### config.mk
export PLATFORM = ihp-sg13g2
export DESIGN_NAME = piccolo128_dec_iter_flat
export DESIGN_NICKNAME = d
export VERILOG_FILES = /design/src/rtl/piccolo_pkg.sv /design/src/rtl/piccolo128_dec_iter_if.sv /design/src/rtl/piccolofunction.sv /design/src/rtl/piccolo128_dec_iter.sv /design/src/flat_wrapper.sv
export SDC_FILE = /design/constraint.sdc
export NUM_CORES = 1
export LEC_CHECK = 0
export BUFFER_PORTS_ARGS = -buffer_cell sg13g2_buf_4
export CORE_ASPECT_RATIO = 1.25
export CORE_MARGIN = 30
export CORE_UTILIZATION = 31
export CTS_CLUSTER_SIZE = 5
export DETAILED_ROUTE_END_ITERATION = 7
export SETUP_SLACK_MARGIN = 0.2
export SLEW_MARGIN = 20
export SYNTH_ARGS = -nofsm -noshare
export SYNTH_HDL_FRONTEND = slang
export SYNTH_SLANG_ARGS = --single-unit
### constraint.sdc
create_clock -name clk -period 3 [get_ports clk]
set_clock_uncertainty 0.15 [all_clocks]
set_input_delay 0.75 -clock clk [delete_from_list [all_inputs] [get_ports clk]]
set_output_delay 0.75 -clock clk [all_outputs]
set_load 0.02 [all_outputs]
### src/rtl/piccolo_pkg.sv
// -----------------------------------------------------------------------------
// piccolo_pkg
// Shared definitions for the Piccolo-128 round datapaths.
// Contents:
//   ROUNDS, KEXP_CYCLES      fixed iteration counts
//   CON_MASK_A/B             round-constant masks
//   state_t                  IDLE / KEXP / ROUND encoding
//   kword                    extract key word kn from a 128-bit key state
//   key_fwd / key_inv        forward and inverse key-word permutations
//   rp                       byte-level round permutation
//   sbox, gf_mul2, gf_mul3   F-function primitives over GF(2^4), x^4+x+1
// Bit numbering: spec bit 0 is the MSB, so word Xn of a 64-bit block sits at
// [63-16n -: 16] and key word kn at [127-16n -: 16].
// -----------------------------------------------------------------------------
package piccolo_pkg;

  localparam int ROUNDS      = 31;
  localparam int KEXP_CYCLES = 7;

  localparam logic [15:0] CON_MASK_A = 16'h6547;
  localparam logic [15:0] CON_MASK_B = 16'hA98B;

  typedef enum logic [1:0] {
    ST_IDLE  = 2'd0,
    ST_KEXP  = 2'd1,
    ST_ROUND = 2'd2
  } state_t;

  // Key word kn (k0 is the most significant word).
  function automatic logic [15:0] kword(input logic [127:0] k, input logic [2:0] n);
    logic [127:0] t;
    t = k << {n, 4'b0000};
    return t[127:112];
  endfunction

  // Forward map: (k0..k7) -> (k2,k1,k6,k7,k0,k3,k4,k5)
  function automatic logic [127:0] key_fwd(input logic [127:0] k);
    return {kword(k, 3'd2), kword(k, 3'd1), kword(k, 3'd6), kword(k, 3'd7),
            kword(k, 3'd0), kword(k, 3'd3), kword(k, 3'd4), kword(k, 3'd5)};
  endfunction

  // Inverse map: (k0..k7) -> (k4,k1,k0,k5,k6,k7,k2,k3)
  function automatic logic [127:0] key_inv(input logic [127:0] k);
    return {kword(k, 3'd4), kword(k, 3'd1), kword(k, 3'd0), kword(k, 3'd5),
            kword(k, 3'd6), kword(k, 3'd7), kword(k, 3'd2), kword(k, 3'd3)};
  endfunction

  // Byte map: (b0..b7) -> (b2,b7,b4,b1,b6,b3,b0,b5)
  function automatic logic [63:0] rp(input logic [63:0] d);
    return {d[47:40], d[7:0], d[31:24], d[55:48],
            d[15:8], d[39:32], d[63:56], d[23:16]};
  endfunction

  function automatic logic [3:0] sbox(input logic [3:0] x);
    logic [3:0] y;
    case (x)
      4'h0: y = 4'he;  4'h1: y = 4'h4;  4'h2: y = 4'hb;  4'h3: y = 4'h2;
      4'h4: y = 4'h3;  4'h5: y = 4'h8;  4'h6: y = 4'h0;  4'h7: y = 4'h9;
      4'h8: y = 4'h1;  4'h9: y = 4'ha;  4'ha: y = 4'h7;  4'hb: y = 4'hf;
      4'hc: y = 4'h6;  4'hd: y = 4'hc;  4'he: y = 4'h5;  default: y = 4'hd;
    endcase
    return y;
  endfunction

  // Multiply by x in GF(2^4) modulo x^4+x+1: overflow folds back as 4'b0011.
  function automatic logic [3:0] gf_mul2(input logic [3:0] a);
    return {a[2:0], 1'b0} ^ {2'b00, a[3], a[3]};
  endfunction

  function automatic logic [3:0] gf_mul3(input logic [3:0] a);
    return gf_mul2(a) ^ a;
  endfunction

endpackage

### src/rtl/piccolo128_dec_iter_if.sv
// -----------------------------------------------------------------------------
// piccolo128_dec_iter_if
// Start/done handshake bundle for the Piccolo-128 decryption core.
//   start       controller -> core   request, honoured only while core is idle
//   keyin       controller -> core   128-bit key k0..k7
//   ciphertext  controller -> core   64-bit block to decrypt
//   busy        core -> controller   high while a block is in flight
//   done        core -> controller   one-cycle result-valid pulse
//   plaintext   core -> controller   result, held until the next done
// -----------------------------------------------------------------------------
interface piccolo128_dec_iter_if;
  logic         start;
  logic [127:0] keyin;
  logic [63:0]  ciphertext;
  logic         busy;
  logic         done;
  logic [63:0]  plaintext;

  modport master (output start, keyin, ciphertext,
                  input  busy, done, plaintext);

  modport slave  (input  start, keyin, ciphertext,
                  output busy, done, plaintext);
endinterface

### src/rtl/piccolofunction.sv
// -----------------------------------------------------------------------------
// piccolofunction
// Piccolo F-function: S-box layer, diffusion matrix M over GF(2^4), S-box layer.
//   i_x  16-bit input word (nibble 0 = bits [15:12])
//   o_y  16-bit output word
// M rows: (2 3 1 1) (1 2 3 1) (1 1 2 3) (3 1 1 2). Purely combinational.
// -----------------------------------------------------------------------------
module piccolofunction
  import piccolo_pkg::*;
(
  input  logic [15:0] i_x,
  output logic [15:0] o_y
);

  logic [3:0] w_s0, w_s1, w_s2, w_s3;
  logic [3:0] w_m0, w_m1, w_m2, w_m3;

  assign w_s0 = sbox(i_x[15:12]);
  assign w_s1 = sbox(i_x[11:8]);
  assign w_s2 = sbox(i_x[7:4]);
  assign w_s3 = sbox(i_x[3:0]);

  assign w_m0 = gf_mul2(w_s0) ^ gf_mul3(w_s1) ^ w_s2          ^ w_s3;
  assign w_m1 = w_s0          ^ gf_mul2(w_s1) ^ gf_mul3(w_s2) ^ w_s3;
  assign w_m2 = w_s0          ^ w_s1          ^ gf_mul2(w_s2) ^ gf_mul3(w_s3);
  assign w_m3 = gf_mul3(w_s0) ^ w_s1          ^ w_s2          ^ gf_mul2(w_s3);

  assign o_y = {sbox(w_m0), sbox(w_m1), sbox(w_m2), sbox(w_m3)};

endmodule

### src/rtl/piccolo128_dec_iter.sv
// -----------------------------------------------------------------------------
// piccolo128_dec_iter
// Iterative Piccolo-128 decryption: one round per clock, 31 rounds.
//   clk   rising-edge clock
//   rst   synchronous, active-high reset (aborts any block in flight)
//   bus   slave side of piccolo128_dec_iter_if (start/keyin/ciphertext in,
//         busy/done/plaintext out)
// Flow: IDLE --start--> KEXP (7 forward key steps to reach the final encryption
// key state) --> ROUND (j = 0..30, walking the key schedule backwards) --> IDLE.
// done pulses 38 clocks after the accepting edge; a new start is taken in the
// done cycle, giving one block per 39 clocks.
// -----------------------------------------------------------------------------
module piccolo128_dec_iter
  import piccolo_pkg::*;
(
  input  logic                  clk,
  input  logic                  rst,
  piccolo128_dec_iter_if.slave  bus
);

  state_t        r_state, w_state_next;
  logic [4:0]    r_cnt;
  logic [127:0]  r_key;
  logic [63:0]   r_data;
  logic [63:0]   r_plain;
  logic          r_done;
  logic          w_busy;

  logic          w_kexp_last, w_round_last;
  logic [15:0]   w_x0, w_x1, w_x2, w_x3;
  logic [15:0]   w_f0, w_f2;
  logic [2:0]    w_ka_idx, w_kb_idx;
  logic [4:0]    w_c;
  logic [15:0]   w_rka, w_rkb;
  logic [15:0]   w_x1_new, w_x3_new;
  logic [15:0]   w_wk0, w_wk1, w_wk2, w_wk3;

  assign w_kexp_last  = (r_cnt == 5'(KEXP_CYCLES - 1));
  assign w_round_last = (r_cnt == 5'(ROUNDS - 1));

  // ---------------------------------------------------------------------------
  // Round datapath
  // ---------------------------------------------------------------------------
  assign {w_x0, w_x1, w_x2, w_x3} = r_data;

  piccolofunction u_f_x0 (.i_x(w_x0), .o_y(w_f0));
  piccolofunction u_f_x2 (.i_x(w_x2), .o_y(w_f2));

  // Encryption key index i = 60-2j; only (i+2) mod 8 and (i+3) mod 8 matter,
  // and those depend on j[1:0] alone.
  assign w_ka_idx = 3'd6 - {r_cnt[1:0], 1'b0};
  assign w_kb_idx = 3'd7 - {r_cnt[1:0], 1'b0};
  assign w_c      = 5'd31 - r_cnt;

  assign w_rka = kword(r_key, w_ka_idx) ^ {w_c, 5'b00000, w_c, 1'b0} ^ CON_MASK_A;
  assign w_rkb = kword(r_key, w_kb_idx) ^ {1'b0, w_c, 5'b00000, w_c} ^ CON_MASK_B;

  // RP leaves the two branch pairs half-swapped on odd rounds, so the key
  // pair follows them.
  assign w_x1_new = w_x1 ^ w_f0 ^ (r_cnt[0] ? w_rkb : w_rka);
  assign w_x3_new = w_x3 ^ w_f2 ^ (r_cnt[0] ? w_rka : w_rkb);

  // Input whitening (wk2/wk3) from the key on the bus; output whitening
  // (wk0/wk1) from the key state, which is back to the original by then.
  assign w_wk2 = {bus.keyin[63:56],  bus.keyin[7:0]};
  assign w_wk3 = {bus.keyin[15:8],   bus.keyin[55:48]};
  assign w_wk0 = {r_key[127:120],    r_key[103:96]};
  assign w_wk1 = {r_key[111:104],    r_key[119:112]};

  // ---------------------------------------------------------------------------
  // Control FSM
  // ---------------------------------------------------------------------------
  // NOTE: sequential state uses non-blocking (<=) so every register samples
  // the pre-edge values of all others, regardless of block ordering.
  always_ff @(posedge clk) begin
    if (rst) r_state <= ST_IDLE;
    else     r_state <= w_state_next;
  end

  // NOTE: every output of this block gets a default first, so no branch can
  // leave one unassigned and infer a latch.
  always_comb begin
    w_state_next = r_state;
    w_busy       = 1'b0;
    unique case (r_state)
      ST_IDLE: begin
        if (bus.start) w_state_next = ST_KEXP;
      end
      ST_KEXP: begin
        w_busy = 1'b1;
        if (w_kexp_last) w_state_next = ST_ROUND;
      end
      ST_ROUND: begin
        w_busy = 1'b1;
        if (w_round_last) w_state_next = ST_IDLE;
      end
      default: w_state_next = ST_IDLE;
    endcase
  end

  // ---------------------------------------------------------------------------
  // Datapath registers
  // ---------------------------------------------------------------------------
  always_ff @(posedge clk) begin
    // NOTE: reset clears the datapath as well as the control, so plaintext and
    // the key state never expose values from an aborted block.
    if (rst) begin
      r_cnt   <= '0;
      r_key   <= '0;
      r_data  <= '0;
      r_plain <= '0;
      r_done  <= 1'b0;
    end else begin
      r_done <= 1'b0;
      unique case (r_state)
        ST_IDLE: begin
          if (bus.start) begin
            r_key  <= bus.keyin;
            r_data <= {bus.ciphertext[63:48], bus.ciphertext[47:32] ^ w_wk2,
                       bus.ciphertext[31:16], bus.ciphertext[15:0]  ^ w_wk3};
            r_cnt  <= '0;
          end
        end
        ST_KEXP: begin
          r_key <= key_fwd(r_key);
          r_cnt <= w_kexp_last ? 5'd0 : r_cnt + 5'd1;
        end
        ST_ROUND: begin
          if (w_round_last) begin
            r_plain <= {w_x0, w_x1_new ^ w_wk0, w_x2, w_x3_new ^ w_wk1};
            r_done  <= 1'b1;
            r_cnt   <= '0;
          end else begin
            r_data <= rp({w_x0, w_x1_new, w_x2, w_x3_new});
            r_cnt  <= r_cnt + 5'd1;
            // Undo the forward step that encryption took just before index i.
            if (w_ka_idx == 3'd0) r_key <= key_inv(r_key);
          end
        end
        default: ;
      endcase
    end
  end

  assign bus.busy      = w_busy;
  assign bus.done      = r_done;
  assign bus.plaintext = r_plain;

endmodule

### src/flat_wrapper.sv
// flat-port wrapper written by rule: the top's interface ports become plain ports
module piccolo128_dec_iter_flat import piccolo_pkg::*;
  (clk, rst, bus_start, bus_keyin, bus_ciphertext, bus_busy, bus_done, bus_plaintext);
  piccolo128_dec_iter_if bus_i ();
  input  logic clk;
  input  logic rst;
  input wire logic [$bits(bus_i.start)-1:0] bus_start;
  input wire logic [$bits(bus_i.keyin)-1:0] bus_keyin;
  input wire logic [$bits(bus_i.ciphertext)-1:0] bus_ciphertext;
  output wire logic [$bits(bus_i.busy)-1:0] bus_busy;
  output wire logic [$bits(bus_i.done)-1:0] bus_done;
  output wire logic [$bits(bus_i.plaintext)-1:0] bus_plaintext;
  assign bus_i.start = bus_start;
  assign bus_i.keyin = bus_keyin;
  assign bus_i.ciphertext = bus_ciphertext;
  assign bus_busy = bus_i.busy;
  assign bus_done = bus_i.done;
  assign bus_plaintext = bus_i.plaintext;
  piccolo128_dec_iter u_core (.clk(clk), .rst(rst), .bus(bus_i));
endmodule
After elaboration in Yosys (flattened, before gate mapping)
Memory sizes are Yosys's and may differ from the RTL's. A register that Yosys moved wholly into a read port is not among the register bits. Index checks and enable logic that the tools add are counted.

Shift-type cells: 2. Equal/unequal tests: 9. $add $sub $neg: 4. Muxes and demuxes: 35. Reductions and logical operators: 12. Bitwise operators: 54.

Operators with widths (count): 128-bit two-way mux (3); 128-bit case mux with 3 select lines (1); 128-bit by 7-bit left shift with 128-bit output (2); 16-bit bitwise XOR (9); 64-bit two-way mux (2); 64-bit case mux with 2 select lines (1); 4-bit bitwise XOR (32); 4-bit two-way mux (16); 16-bit two-way mux (2); 4-bit by 2-bit bitwise XOR with 4-bit output (8); 8-bit NOT (2); 16-bit by 15-bit bitwise XOR with 16-bit output (1); 5-bit two-way mux (3); 5-bit case mux with 3 select lines (1); 4-bit AND reduction (2); 2-bit two-way mux (3); 2-bit by 1-bit != test with 1-bit output, second input constant (3); 2-bit case mux with 3 select lines (1); 3-bit AND reduction (2); 3-bit subtractor, first input constant (2); 5-bit by 1-bit adder with 5-bit output, second input constant (1); 5-bit by 3-bit equality test with 1-bit output, second input constant (1); 5-bit equality test, second input constant (1); 5-bit subtractor, first input constant (1); other kinds (11) (16).

Output and inout port bits: 66. Logic and storage cells: 139. Flip-flop bits (word level): 264. ROM bits: 1024. Memories kept: 16.

Memories: (name not given) (depth 16, bits a word 4, read ports 1, clocked after Yosys merged registers in 0, wr ports 0, line piccolo_pkg.sv:56) `case (x)`; (name not given) (depth 16, bits a word 4, read ports 1, clocked after Yosys merged registers in 0, wr ports 0, line piccolo_pkg.sv:56); (name not given) (depth 16, bits a word 4, read ports 1, clocked after Yosys merged registers in 0, wr ports 0, line piccolo_pkg.sv:56); (name not given) (depth 16, bits a word 4, read ports 1, clocked after Yosys merged registers in 0, wr ports 0, line piccolo_pkg.sv:56); (name not given) (depth 16, bits a word 4, read ports 1, clocked after Yosys merged registers in 1, wr ports 0, line piccolo_pkg.sv:56); (name not given) (depth 16, bits a word 4, read ports 1, clocked after Yosys merged registers in 1, wr ports 0, line piccolo_pkg.sv:56); 10 more memories.

Depth between registers and ports, before layout
Gate-level depths: netlist (run 1). An unclocked memory read counts as a cell.

Word-level depth: 12. Depth in mapped cells: 15. Mapped depth without buffers: 11.

By module
A second synthesis (run 1) with hierarchy kept.

Cells, all modules: 2643. Area total of the unflattened synthesis: 37730.1 µm².

By module, submodules not included: piccolo128_dec_iter (cells an instance 2277, times used 1, sequential area each 12933.0 µm², area each 33606.2 µm²); piccolofunction (u_core.u_f_x0) (cells an instance 185, times used 1, sequential area each 0.0 µm², area each 2104.6 µm²); piccolofunction (u_core.u_f_x2) (cells an instance 181, times used 1, sequential area each 0.0 µm², area each 2019.4 µm²).

Worst setup path before layout (run 1)
Ideal clock, no wire load.

Path kind: input to register. Start: input bus_start. End: register u_core.u_f_x2.w_s2[0] (netlist name). Setup slack: 0.662 ns. Data required time: 2.712 ns. Path buffers: 4. Cell stages on the path: 11. Arrival time: 2.049 ns. Library setup time: 0.138 ns. Cell sequence: buf_1 nor2b_1 nand2_1 buf_1 buf_1 buf_1 nand3_1 o21ai_1 nor3_2 mux2_1 a221oi_1.

Cells in the longest elaborated chain, start to end: 4.

Ends and longest elaborated chain: start, declared (line flat_wrapper.sv:7) `input wire logic [$bits(bus_i.start)-1:0] bus_start;`; 2-bit != test (no source line); 3-bit AND reduction (no source line); 4-bit two-way mux (no source line) (2 in series).

No other way between the ends. A chain may end at the register's enable or synchronous reset.

Final worst setup path (run 1)
Start: register u_core.u_f_x0.w_s2[2] (netlist name). End: register u_core.u_f_x0.w_s0[1] (netlist name).

Cells in the longest elaborated chain, start to end: 9.

Ends and longest elaborated chain: 4-bit bitwise XOR (2 in series) (line piccolofunction.sv:23) `assign w_m0 = gf_mul2(w_s0) ^ gf_mul3(w_s1) ^ w_s2 ^ w_s3;`; memory read 16 x 4 bit; 16-bit bitwise XOR (2 in series) (line piccolo128_dec_iter.sv:60) `assign w_x1_new = w_x1 ^ w_f0 ^ (r_cnt[0] ? w_rkb : w_rka);`; 64-bit two-way mux (line piccolo128_dec_iter.sv:129) `if (w_round_last) begin`; 64-bit case mux with 2 select lines (line piccolo128_dec_iter.sv:115) `unique case (r_state)`; 4-bit two-way mux (no source line) (2 in series).

No other way between the ends. The select of a mux whose other input is x is not followed.

==> impl_results.rst, run 1 <==
.. list-table::
   :header-rows: 1

   * - Metric
     - Value
   * - Outcome
     - finished, violations left
   * - Violated checks
     - fanout limit
   * - TritonCTS clock tree
     - built
   * - Highest achievable clock rate
     - around 0.39 GHz
   * - Well-tap cell count
     - 0
   * - Post-route ant nets
     - 0
   * - Clock slew at reported path FFs
     - 20 ps
   * - Number of cells on the worst hold path
     - 2
   * - GP Congestion
     - 0.5532
   * - Synth area leader
     - sg13g2_dfrbpq_1
   * - Portion of netlist area occupied by mux cells
     - around 9.0%
   * - Dominant combinational cell family by area after synthesis
     - simple AND/OR/NAND/NOR gates
   * - Startpoint of the worst hold path
     - u_core.r_data[22]
   * - Routed length per instance
     - roughly 36 µm
   * - FF-to-FF End
     - u_core.u_f_x0.w_s0[1]
   * - Clock latency on the worst-skew pair
     - 330 ps
   * - Final-stage net count
     - 3,647
   * - CP cell instances
     - xnor2_1, xnor2_1, xnor2_1, nand2_1, xnor2_1, xnor2_1, a22oi_1, mux2_1, a22oi_1
   * - Most common library cell in the layout ignoring fill and taps
     - sg13g2_nand2_1
   * - Proportion of layout cells with a drive suffix above 1
     - 10.45%
   * - Final setup fails
     - 0
   * - Vias per Instance
     - 6.213
   * - Final slew viol count
     - 0
   * - Count of H-tree levels built during CTS
     - 4
   * - Type of the worst setup path
     - flip-flop to flip-flop
   * - Clock net sink count
     - 296
   * - Worst Max-Slew Pin Slew
     - 545.8 ps
   * - Total of flip-flops plus latches after synthesis
     - 296
   * - Hold crit path type
     - flip-flop to flip-flop
   * - Hold EP
     - u_core.bus.plaintext[22]
   * - Vias
     - 21,472
   * - Initial core utilization
     - 31.11%
   * - Metal3 WL post-DR
     - 52.98 mm
   * - Area fraction of the dominant cell type after synthesis
     - 36.28%
   * - Cell row count
     - approximately 110
   * - Via count of the first global-routing pass
     - 20,307
   * - Critical path peak fanout
     - 7
   * - Power density cells
     - 433.6 mW/mm²
   * - RSZ-0062 raised after global routing
     - false
   * - Overall Global Routing Usage
     - 9.061%
   * - Period utilization
     - 85.85%
   * - Commonest cells after routing, fill and taps aside
     - 506 x sg13g2_nand2_1, 354 x sg13g2_a21oi_1, 296 x sg13g2_dfrbpq_1, 296 x sg13g2_tiehi, 260 x sg13g2_buf_4
   * - WP data required
     - between 3000 and 4000 ps
   * - Worst supply voltage drop on vdd
     - 12.65 mV
   * - Clock period minus worst slack
     - 2575 ps
   * - Per-instance average area after synthesis
     - 14.13 µm²
   * - Area share of and/or/nand/nor cells after synthesis
     - ~22%
   * - Number of search-and-repair iterations in the first detailed-routing pass
     - 5
   * - Yosys synthesis warning count
     - 1
   * - Number of failing hold endpoints at the final stage
     - 0
   * - Post-cts gate resize count
     - 0
   * - Number of max-cap violations
     - 0
   * - Worst reg2reg setup slack
     - 420 ps
   * - Critical path data arrival time
     - about 2600 ps
   * - Post-Synthesis Cell Area
     - 0.03997 mm²
   * - Nature of the critical path startpoint
     - flip-flop
   * - Number of DRC violations after detailed routing
     - 0
   * - Die boundary width
     - between 300 and 400 µm
   * - Fraction of the mapped netlist area in compound gates
     - 15.11%
   * - Post-CTS Setup Inserts
     - 0
   * - Count of cells along the worst register-to-register path
     - 9
   * - Boundary pin count
     - around 260
   * - Ranking of synthesized cells by area
     - sg13g2_dfrbpq_1 36%, sg13g2_nand2_1 9.2%, sg13g2_xnor2_1 9.1%
   * - Count of buffers from port buffering
     - 260
   * - Slowest cell on the critical path
     - sg13g2_a22oi_1
   * - Library cell appearing most often on the critical path
     - sg13g2_xnor2_1
   * - Sum of negative setup slack
     - 0 ps
   * - Routed Metal4 length
     - approximately 9 mm
   * - Number of buffers added by the clock tree synthesis step
     - 77
   * - Post-synthesis cell type count
     - 38
   * - Xor-xnor portion of the synthesized cell area
     - 11.66%
   * - Post-Route WL
     - 124.6 mm
   * - Core region area
     - 0.1285 mm²
   * - Sum of net half-perimeters after detailed placement
     - 105.6 mm
   * - Startpoint of the worst register-to-register path
     - u_core.u_f_x0.w_s2[2]
   * - Pin count of the biggest net entering global routing
     - 17
   * - Number of max-fanout violations in the final report
     - 1
   * - Global-route wire length before repair
     - 172.6 mm
   * - Overflow left after global routing
     - 0
   * - Final-layout worst hold slack
     - 146.3 ps
   * - Instance count of the mapped netlist
     - 2,829
   * - Number of diodes
     - 0
   * - Crit-path max cell delay
     - 340 ps
   * - Full die area
     - 0.1759 mm²
   * - Largest buffer count on any clock path
     - 3
   * - Layout fillers
     - approximately 8,000
   * - Count of hold-fix buffers inserted at cts
     - 0
   * - Endpoint kind of the worst setup timing path
     - flip-flop
   * - Metal2 layer wirelength in the final routing
     - 62.35 mm
   * - Die height
     - 461.4 µm
   * - Count of routing violations after the opening detailed-route iteration
     - 1,639
   * - Leakage
     - 5215 nW
   * - Max-Slew Margin vs Limit
     - 78.23%
   * - Antenna violations before repair
     - 0
   * - Sequential element share of the synthesized area
     - 36.28%
   * - Layout overhead on the synthesized area
     - 23.29%
   * - Clock tree root buffer cell
     - sg13g2_buf_16
[worst max-delay path: cells and delay by family, from the launching register on]
| family | cells | cell delay, ps |
|---|---|---|
| XOR/XNOR | 5 | 1250 |
| AO/OA/AOI/OAI | 2 | 410 |
| multiplexers | 1 | 230 |
| flip-flops | 1 | 210 |
| AND/OR/NAND/NOR | 1 | 180 |
[registers in the layout, summed over array words and instances, names as in the netlist]
| signal | cells |
|---|---|
| u_core.r_key | 128 |
| u_core.bus.plaintext | 64 |
| u_core.r_data | 64 |
| u_core.r_cnt | 5 |
| u_core.u_f_x0.w_s0 | 4 |
| u_core.u_f_x0.w_s1 | 4 |
| u_core.u_f_x0.w_s2 | 4 |
| u_core.u_f_x0.w_s3 | 4 |
| u_core.u_f_x2.w_s0 | 4 |
| u_core.u_f_x2.w_s1 | 4 |
| u_core.u_f_x2.w_s2 | 4 |
| u_core.u_f_x2.w_s3 | 4 |
| u_core.r_state | 2 |
| u_core.bus.done | 1 |
[routing by layer]
layer | GRT usage (%) | vias up | share of wire, %
Metal3 | 13.81 | 839 | 43
Metal2 | 22.18 | 9939 | 50
Metal4 | 1.114 | 18 | 7.3
Metal5 | 0 | - | 0.098
Metal1 | - | 10676 | -
[cell type report]
type                    count  area (µm²)  area share (%)
clock buffers              82        3698           7.505
clock inverters             1       5.443         0.01105
inverters                  51       293.9          0.5965
multi-input cells        2207       22930           46.54
flip-flops and latches    296       14500           29.43
tie cells                 296        2148           4.360
repair buffers            523        5695           11.56
[per-stage QoR]
stage               worst slack, ps  total power [mW]  util, %  area, µm²  cells
CTS                           477.1             21.21    38.35      49270   3456
global route                  233.3             22.31    38.35      49270   3456
global placement              276.7             15.59    35.47      45570   3373
detailed placement            242.3             15.66    35.47      45570   3373
finish                        424.6             21.36    38.35      49270   3456
floorplan                     662.4             12.85        -      42110   3124
[logic make-up (layout without fill, tap and decap cells)]
family,count (synthesis),after routing
other,1,296
AO/OA/AOI/OAI,640,640
XOR/XNOR,321,321
flip-flops,296,296
multiplexers,180,180
buffers and inverters,325,657
AND/OR/NAND/NOR,1066,1066
[cells in the mapped netlist, drive strengths merged]
cell	instances
nand2b	133
nor3	46
a21oi	355
nand3	32
o21ai	229
xnor2	250
nor2	225
tiehi	1
nor4	27
mux2	164
or4	10
mux4	16
and2	24
or2	10
nand4	10
and4	13
nor2b	8
inv	51
nand2	508
nand3b	7
xor2	71
buf	274
a22oi	14
dfrbpq	296
a21o	14
or3	7
and3	6
a221oi	28
[worst max path at each step]
stage	from	depth (start not counted)	slack, ps	end
3_3_place_gp	bus_start	9	280	u_core.u_f_x2.w_s3[0]
3_5_place_dp	bus_start	9	240	u_core.u_f_x2.w_s3[0]
6_report	u_core.u_f_x0.w_s2[2]	9	420	u_core.u_f_x0.w_s0[1]
2_1_floorplan	bus_start	11	660	u_core.u_f_x2.w_s2[0]
4_1_cts	u_core.r_state[1]	13	480	u_core.r_key[31]
5_1_grt	u_core.u_f_x0.w_s0[1]	9	230	u_core.u_f_x0.w_s1[0]
[where the power goes]
| part | internal, mW | switching, mW |
|---|---|---|
| sequential | 5.88 | 0.480 |
| clock | 3.93 | 1.58 |
| combinational | 3.53 | 5.95 |
(Power assumes the default switching activity.)
==> run 2: changes to the inputs <==
RECOVER_POWER = 50   (was unset)
==> impl_results.rst, run 2 (synthesized netlist as in run 1, its figures left out) <==
.. list-table::
   :header-rows: 1

   * - Metric
     - Value
   * - Full die area
     - 0.1759 mm² (unchanged)
   * - Place WS
     - 242.3 ps (unchanged)
   * - Max-Slew Margin vs Limit
     - 77.95% (was 78.23%)
   * - Global Route Metal4 Usage
     - 1.114% (unchanged)
   * - Boundary pin count
     - 261 (unchanged)
   * - RSZ-0062 raised after global routing
     - false (unchanged)
   * - Overflow left after global routing
     - 0 (unchanged)
   * - Count of hold-fix buffers inserted at cts
     - 0 (unchanged)
   * - Sum of net half-perimeters after detailed placement
     - 105.6 mm (unchanged)
   * - Layout overhead on the synthesized area
     - 22.08% (was 23.29%)
   * - CP Launch Point
     - u_core.r_cnt[0] (was u_core.u_f_x0.w_s2[2])
   * - Vias
     - 21,465 (was 21,472)
   * - Sum of negative setup slack
     - 0 ps (unchanged)
   * - Largest register by flop count
     - u_core.r_key (unchanged)
   * - Post-cts gate resize count
     - 0 (unchanged)
   * - Number of buffers added by the clock tree synthesis step
     - 77 (unchanged)
   * - Vias per Instance
     - 6.211 (was 6.213)
   * - Metal3 routing resource usage after global routing
     - 13.81% (unchanged)
   * - Post-route cell area
     - 0.04879 mm² (was 0.04927 mm²)
   * - Nature of the critical path startpoint
     - flip-flop (unchanged)
   * - WP data required
     - 3020 ps (was 3050 ps)
   * - Final slew viol count
     - 0 (unchanged)
   * - Commonest cells after routing, fill and taps aside
     - 506 x sg13g2_nand2_1, 354 x sg13g2_a21oi_1, 324 x sg13g2_buf_1 (was 506 x sg13g2_nand2_1, 354 x sg13g2_a21oi_1, 296 x sg13g2_dfrbpq_1, 296 x sg13g2_tiehi, 260 x sg13g2_buf_4)
   * - Post-route ant nets
     - 0 (unchanged)
   * - Power consumption
     - 21.38 mW (was 21.36 mW)
   * - Startpoint of the worst hold path
     - u_core.bus.plaintext[58] (was u_core.r_data[22])
   * - Type of the worst setup path
     - flip-flop to flip-flop (unchanged)
   * - Via count of the first global-routing pass
     - 20,307 (unchanged)
   * - Layout fillers
     - 8,253 (was 8,210)
   * - Final-layout worst hold slack
     - 142.1 ps (was 146.3 ps)
   * - Placement-stage cell area
     - 0.04557 mm² (unchanged)
   * - Period utilization
     - 86.18% (was 85.85%)
   * - Core region area
     - 0.1285 mm² (unchanged)
   * - Well-tap cell count
     - 0 (unchanged)
   * - Count of buffers from port buffering
     - 260 (unchanged)
   * - Outcome
     - finished, violations left (unchanged)
   * - Final setup fails
     - 0 (unchanged)
   * - Startpoint of the worst register-to-register path
     - u_core.r_cnt[0] (was u_core.u_f_x0.w_s2[2])
   * - Worst Max-Slew Pin Slew
     - 552.8 ps (was 545.8 ps)
   * - Worst supply voltage drop on vdd
     - 12.72 mV (was 12.65 mV)
   * - Max FFs per register
     - 128 (unchanged)
   * - TritonCTS clock tree
     - built (unchanged)
   * - Routed length per instance
     - 36.04 µm (about the same)
   * - Power density cells
     - 438.3 mW/mm² (was 433.6 mW/mm²)
   * - Critical path peak fanout
     - 8 (was 7)
   * - Critical path data arrival time
     - 2610 ps (was 2620 ps)
   * - Number of search-and-repair iterations in the first detailed-routing pass
     - 5 (unchanged)
   * - Busiest layer in global routing
     - Metal2 (unchanged)
   * - Global-route wire length before repair
     - 172.6 mm (unchanged)
   * - Number of DRC violations after detailed routing
     - 0 (unchanged)
   * - Pin count of the biggest net entering global routing
     - 17 (unchanged)
   * - Initial core utilization
     - 31.11% (unchanged)
   * - Number of max-fanout violations in the final report
     - 1 (unchanged)
   * - Count of routing violations after the opening detailed-route iteration
     - 1,692 (was 1,639)
   * - Largest buffer count on any clock path
     - 3 (unchanged)
   * - Metal2 Usage GRT
     - 22.18% (unchanged)
   * - Count of H-tree levels built during CTS
     - 4 (unchanged)
   * - Die boundary width
     - 381.2 µm (unchanged)
   * - Post-CTS Setup Inserts
     - 0 (unchanged)
   * - Number of max-cap violations
     - 0 (unchanged)
   * - GP Congestion
     - 0.5532 (unchanged)
   * - Number of failing hold endpoints at the final stage
     - 0 (unchanged)
   * - Final-stage net count
     - 3,647 (unchanged)
   * - Clock net sink count
     - 296 (unchanged)
   * - Clock latency on the worst-skew pair
     - 330 ps (about the same)
   * - Proportion of layout cells with a drive suffix above 1
     - 8.449% (was 10.45%)
   * - Final critical-path setup slack
     - 414.5 ps (was 424.6 ps)
   * - Leakage
     - 5227 nW (was 5215 nW)
   * - Clock period minus worst slack
     - 2585 ps (was 2575 ps)
   * - Hold crit path type
     - flip-flop to flip-flop (unchanged)
   * - Post-Route WL
     - 124.6 mm (about the same)
   * - Antenna violations before repair
     - 0 (unchanged)
   * - Clock tree root buffer cell
     - sg13g2_buf_16 (unchanged)
   * - Highest achievable clock rate
     - 0.3868 GHz (was 0.3883 GHz)
   * - Violated checks
     - fanout limit (unchanged)
   * - Cell row count
     - 106 (unchanged)
   * - Clock slew at reported path FFs
     - 20 ps (about the same)
   * - Most common library cell in the layout ignoring fill and taps
     - sg13g2_nand2_1 (unchanged)
   * - Number of diodes
     - 0 (unchanged)
   * - Endpoint kind of the worst setup timing path
     - flip-flop (unchanged)
   * - Overall Global Routing Usage
     - 9.061% (unchanged)
   * - Die height
     - 461.4 µm (unchanged)
-- run 2: cell count changes in the layout (fill, tap and decap cells not counted) --
cell | previous run | this run
sg13g2_buf_4 | 260 | 194
sg13g2_buf_2 | 7 | 5
sg13g2_inv_2 | 3 | 2
sg13g2_buf_1 | 256 | 324
sg13g2_inv_1 | 47 | 48
-- run 2: power breakdown --
part	switching, mW	total [mW]	internal (mW)
registers	0.478	6.36	5.88
logic	5.97	9.50	3.53
clock network	1.58	5.52	3.93
total	8.03	21.4	13.3
-- run 2: through the flow --
stage	util [%]	std cells
floorplan	-	3124
global placement	35.47	3373
detailed placement	35.47	3373
CTS	38.35	3456
global route	37.98	3456
finish	37.98	3456
-- run 2: cell type report --
cell class / count / area (µm²) / share of cell area [%]
inverter: 51 / 292.1 / 0.5987
timing repair buffer: 523 / 5213 / 10.68
tie: 296 / 2148 / 4.403
multi-input combinational: 2207 / 22930 / 47.00
clock buffer: 82 / 3698 / 7.579
clock inverter: 1 / 5.443 / 0.01116
sequential: 296 / 14500 / 29.72
-- run 2: path summary, 6_finish.rpt --
kind	slack [ps]	endpoint	cells past startpoint
hold / removal	140	u_core.bus.plaintext[58]	2
setup / recovery	410	u_core.u_f_x2.w_s3[0]	10
hold reg to reg	140	u_core.bus.plaintext[58]	2
setup reg to reg	410	u_core.u_f_x2.w_s3[0]	10
-- run 2: worst max-delay path, stage by stage (launching register included) --
cell and delay, ps:
sg13g2_dfrbpq_1 280, sg13g2_buf_1 190, sg13g2_buf_1 290, sg13g2_mux4_1 380, sg13g2_xnor2_1 170, sg13g2_and4_1 130, sg13g2_a21oi_1 80, sg13g2_nand4_1 400
sg13g2_nor2_1 160, sg13g2_mux2_1 140, sg13g2_a221oi_1 70
-- run 2: metal layers --
metal   wire, µm  vias up  share of wire [%]
Metal1         -    10679                  -
Metal2     62170     9911                 50
Metal3     52940      853                 43
Metal4      9276       22                7.4
Metal5       168        -               0.13
==> run 3: changes to the inputs <==
REMOVE_ABC_BUFFERS = 1   (was unset)
==> impl_results.rst, run 3 (synthesized netlist as in run 1, its figures left out) <==
.. list-table::
   :header-rows: 1

   * - Metric
     - Value
   * - Post-CTS Setup Inserts
     - 0 (unchanged)
   * - Final critical-path setup slack
     - 369.6 ps (was 414.5 ps)
   * - Startpoint of the worst register-to-register path
     - u_core.r_cnt[1] (was u_core.r_cnt[0])
   * - Number of search-and-repair iterations in the first detailed-routing pass
     - 6 (was 5)
   * - Proportion of layout cells with a drive suffix above 1
     - 8.633% (was 8.449%)
   * - Die height
     - 461.4 µm (unchanged)
   * - Full die area
     - 0.1759 mm² (unchanged)
   * - Clock latency on the worst-skew pair
     - 320 ps (was 330 ps)
   * - Final setup fails
     - 0 (unchanged)
   * - Final-stage net count
     - 3,666 (was 3,647)
   * - Sum of net half-perimeters after detailed placement
     - 90.97 mm (was 105.6 mm)
   * - TritonCTS clock tree
     - built (unchanged)
   * - Overall Global Routing Usage
     - 7.945% (was 9.061%)
   * - Antenna violations before repair
     - 0 (unchanged)
   * - Vias per Instance
     - 5.971 (was 6.211)
   * - CP Launch Point
     - u_core.r_cnt[1] (was u_core.r_cnt[0])
   * - Vias
     - 20,750 (was 21,465)
   * - RSZ-0062 raised after global routing
     - false (unchanged)
   * - Worst Max-Slew Pin Slew
     - 640.6 ps (was 552.8 ps)
   * - Critical path peak fanout
     - 8 (unchanged)
   * - Pin count of the biggest net entering global routing
     - 17 (unchanged)
   * - Most common library cell in the layout ignoring fill and taps
     - sg13g2_nand2_1 (unchanged)
   * - Violated checks
     - fanout limit (unchanged)
   * - Worst reg2reg setup slack
     - 370 ps (was 410 ps)
   * - Number of diodes
     - 0 (unchanged)
   * - Number of DRC violations after detailed routing
     - 0 (unchanged)
   * - Nature of the critical path startpoint
     - flip-flop (unchanged)
   * - Final-layout worst hold slack
     - 144.3 ps (was 142.1 ps)
   * - Initial core utilization
     - 31.11% (unchanged)
   * - Clock group share of total power
     - 26.6% (was 25.8%)
   * - Number of max-fanout violations in the final report
     - 1 (unchanged)
   * - Via count of the first global-routing pass
     - 19,919 (was 20,307)
   * - Endpoint kind of the worst setup timing path
     - flip-flop (unchanged)
   * - Number of buffers added by the clock tree synthesis step
     - 77 (unchanged)
   * - Clock slew at reported path FFs
     - 20 ps (about the same)
   * - Post-route ant nets
     - 0 (unchanged)
   * - Worst supply voltage drop on vdd
     - 47.91 mV (was 12.72 mV)
   * - Switching Power
     - 7.436 mW (was 8.031 mW)
   * - Commonest cells after routing, fill and taps aside
     - 508 x sg13g2_nand2_1, 354 x sg13g2_a21oi_1, 332 x sg13g2_buf_1 (was 506 x sg13g2_nand2_1, 354 x sg13g2_a21oi_1, 324 x sg13g2_buf_1)
   * - Combinational share of power
     - 43.2% (was 44.4%)
   * - Count of cells along the worst register-to-register path
     - 11 (was 10)
   * - Post-cts gate resize count
     - 0 (unchanged)
   * - Count of buffers from port buffering
     - 260 (unchanged)
   * - WP data required
     - 3050 ps (was 3020 ps)
   * - Outcome
     - finished, violations left (unchanged)
   * - Overflow left after global routing
     - 0 (unchanged)
   * - Layout overhead on the synthesized area
     - 22.54% (was 22.08%)
   * - Count of hold-fix buffers inserted at cts
     - 0 (unchanged)
   * - Clock tree root buffer cell
     - sg13g2_buf_16 (unchanged)
   * - Number of failing hold endpoints at the final stage
     - 0 (unchanged)
   * - Period utilization
     - 87.68% (was 86.18%)
   * - Core region area
     - 0.1285 mm² (unchanged)
   * - Largest buffer count on any clock path
     - 3 (unchanged)
   * - Post-route cell area
     - 0.04897 mm² (was 0.04879 mm²)
   * - Cell row count
     - 106 (unchanged)
   * - FF-to-FF End
     - u_core.u_f_x2.w_s0[1] (was u_core.u_f_x2.w_s3[0])
   * - Number of cells on the worst hold path
     - 2 (unchanged)
   * - Final Util
     - 38.12% (was 37.98%)
   * - Largest register by flop count
     - u_core.r_key (unchanged)
   * - Boundary pin count
     - 261 (unchanged)
   * - Routed length per instance
     - 31.54 µm (was 36.04 µm)
   * - GP Congestion
     - 0.5162 (was 0.5532)
   * - Well-tap cell count
     - 0 (unchanged)
   * - Worst setup path endpoint
     - u_core.u_f_x2.w_s0[1] (was u_core.u_f_x2.w_s3[0])
   * - Clock net sink count
     - 296 (unchanged)
   * - Leakage
     - 5222 nW (was 5227 nW)
   * - Power density cells
     - 424.0 mW/mm² (was 438.3 mW/mm²)
   * - Highest achievable clock rate
     - 0.3802 GHz (was 0.3868 GHz)
   * - Clock period minus worst slack
     - 2630 ps (was 2585 ps)
   * - Global-route wire length before repair
     - 157.2 mm (was 172.6 mm)
   * - Number of max-cap violations
     - 0 (unchanged)
   * - Die boundary width
     - 381.2 µm (unchanged)
   * - Hold crit path type
     - flip-flop to flip-flop (unchanged)
   * - Sequential Power Share
     - 30.2% (was 29.8%)
   * - Critical path data arrival time
     - 2680 ps (was 2610 ps)
   * - Switching fraction of total power
     - 35.82% (was 37.55%)
   * - Post-Route WL
     - 109.6 mm (was 124.6 mm)
   * - Int Power
     - 13.32 mW (was 13.35 mW)
   * - Type of the worst setup path
     - flip-flop to flip-flop (unchanged)
   * - Count of routing violations after the opening detailed-route iteration
     - 1,271 (was 1,692)
   * - Placement-stage cell area
     - 0.04582 mm² (was 0.04557 mm²)
   * - Max FFs per register
     - 128 (unchanged)
   * - Max-Slew Margin vs Limit
     - 74.45% (was 77.95%)
   * - Count of H-tree levels built during CTS
     - 4 (unchanged)
   * - Final slew viol count
     - 0 (unchanged)
   * - Place WS
     - 307.9 ps (was 242.3 ps)
run 3: cell count changes in the layout (fill, tap and decap cells not counted), sizes merged:
cell / change
buf: +19
run 3: per-stage QoR:
stage,power [mW],instances,TNS (ps)
finish,20.76,3475,0
global route,21.81,3475,0
CTS,20.76,3475,0
detailed placement,15.20,3392,0
global placement,15.12,3392,0
floorplan,12.56,2850,-1209610
run 3: power groups by stage:
stage / combinational, mW / sequential [mW] / clock [mW]
floorplan: 6.40 / 6.17 / 0
global placement: 8.81 / 6.30 / 0
detailed placement: 8.89 / 6.31 / 0
CTS: 8.95 / 6.27 / 5.54
global route: 9.79 / 6.31 / 5.71
finish: 8.97 / 6.27 / 5.52
run 3: worst max-delay path: stages, from the launching register on:
cell	delay, ps
sg13g2_dfrbpq_1	240
sg13g2_buf_1	200
sg13g2_buf_1	250
sg13g2_buf_1	210
sg13g2_mux2_1	220
sg13g2_xnor2_1	110
sg13g2_o21ai_1	180
sg13g2_xnor2_1	140
sg13g2_xnor2_1	150
sg13g2_o21ai_1	340
sg13g2_a221oi_1	170
sg13g2_a21o_1	140
run 3: per-layer routing:
metal,wire length [µm],share of wire [%],global-route usage [%],up-vias
Metal1,-,-,-,10706
Metal2,62480,57,21.52,9447
Metal3,42700,39,11.11,595
Metal4,4413,4.0,0.1399,2
Metal5,17,0.016,0,-
run 3: worst min-delay path by stage:
stage,start,to,slack (ps)
2_1_floorplan,u_core.r_data[21],u_core.bus.plaintext[21],120
3_3_place_gp,u_core.r_data[24],u_core.bus.plaintext[24],130
3_5_place_dp,u_core.r_data[24],u_core.bus.plaintext[24],140
4_1_cts,u_core.r_data[24],u_core.bus.plaintext[24],150
5_1_grt,u_core.bus.plaintext[13],u_core.bus.plaintext[13],160
6_report,u_core.bus.plaintext[13],u_core.bus.plaintext[13],140
run 3: final cells by class:
type	count	area (µm²)
fill	8224	79500
clock inverter	1	5.443
tie	296	2148
inverter	51	290.3
timing repair buffer	542	5405
clock buffer	82	3698
sequential	296	14500
multi-input combinational	2207	22920
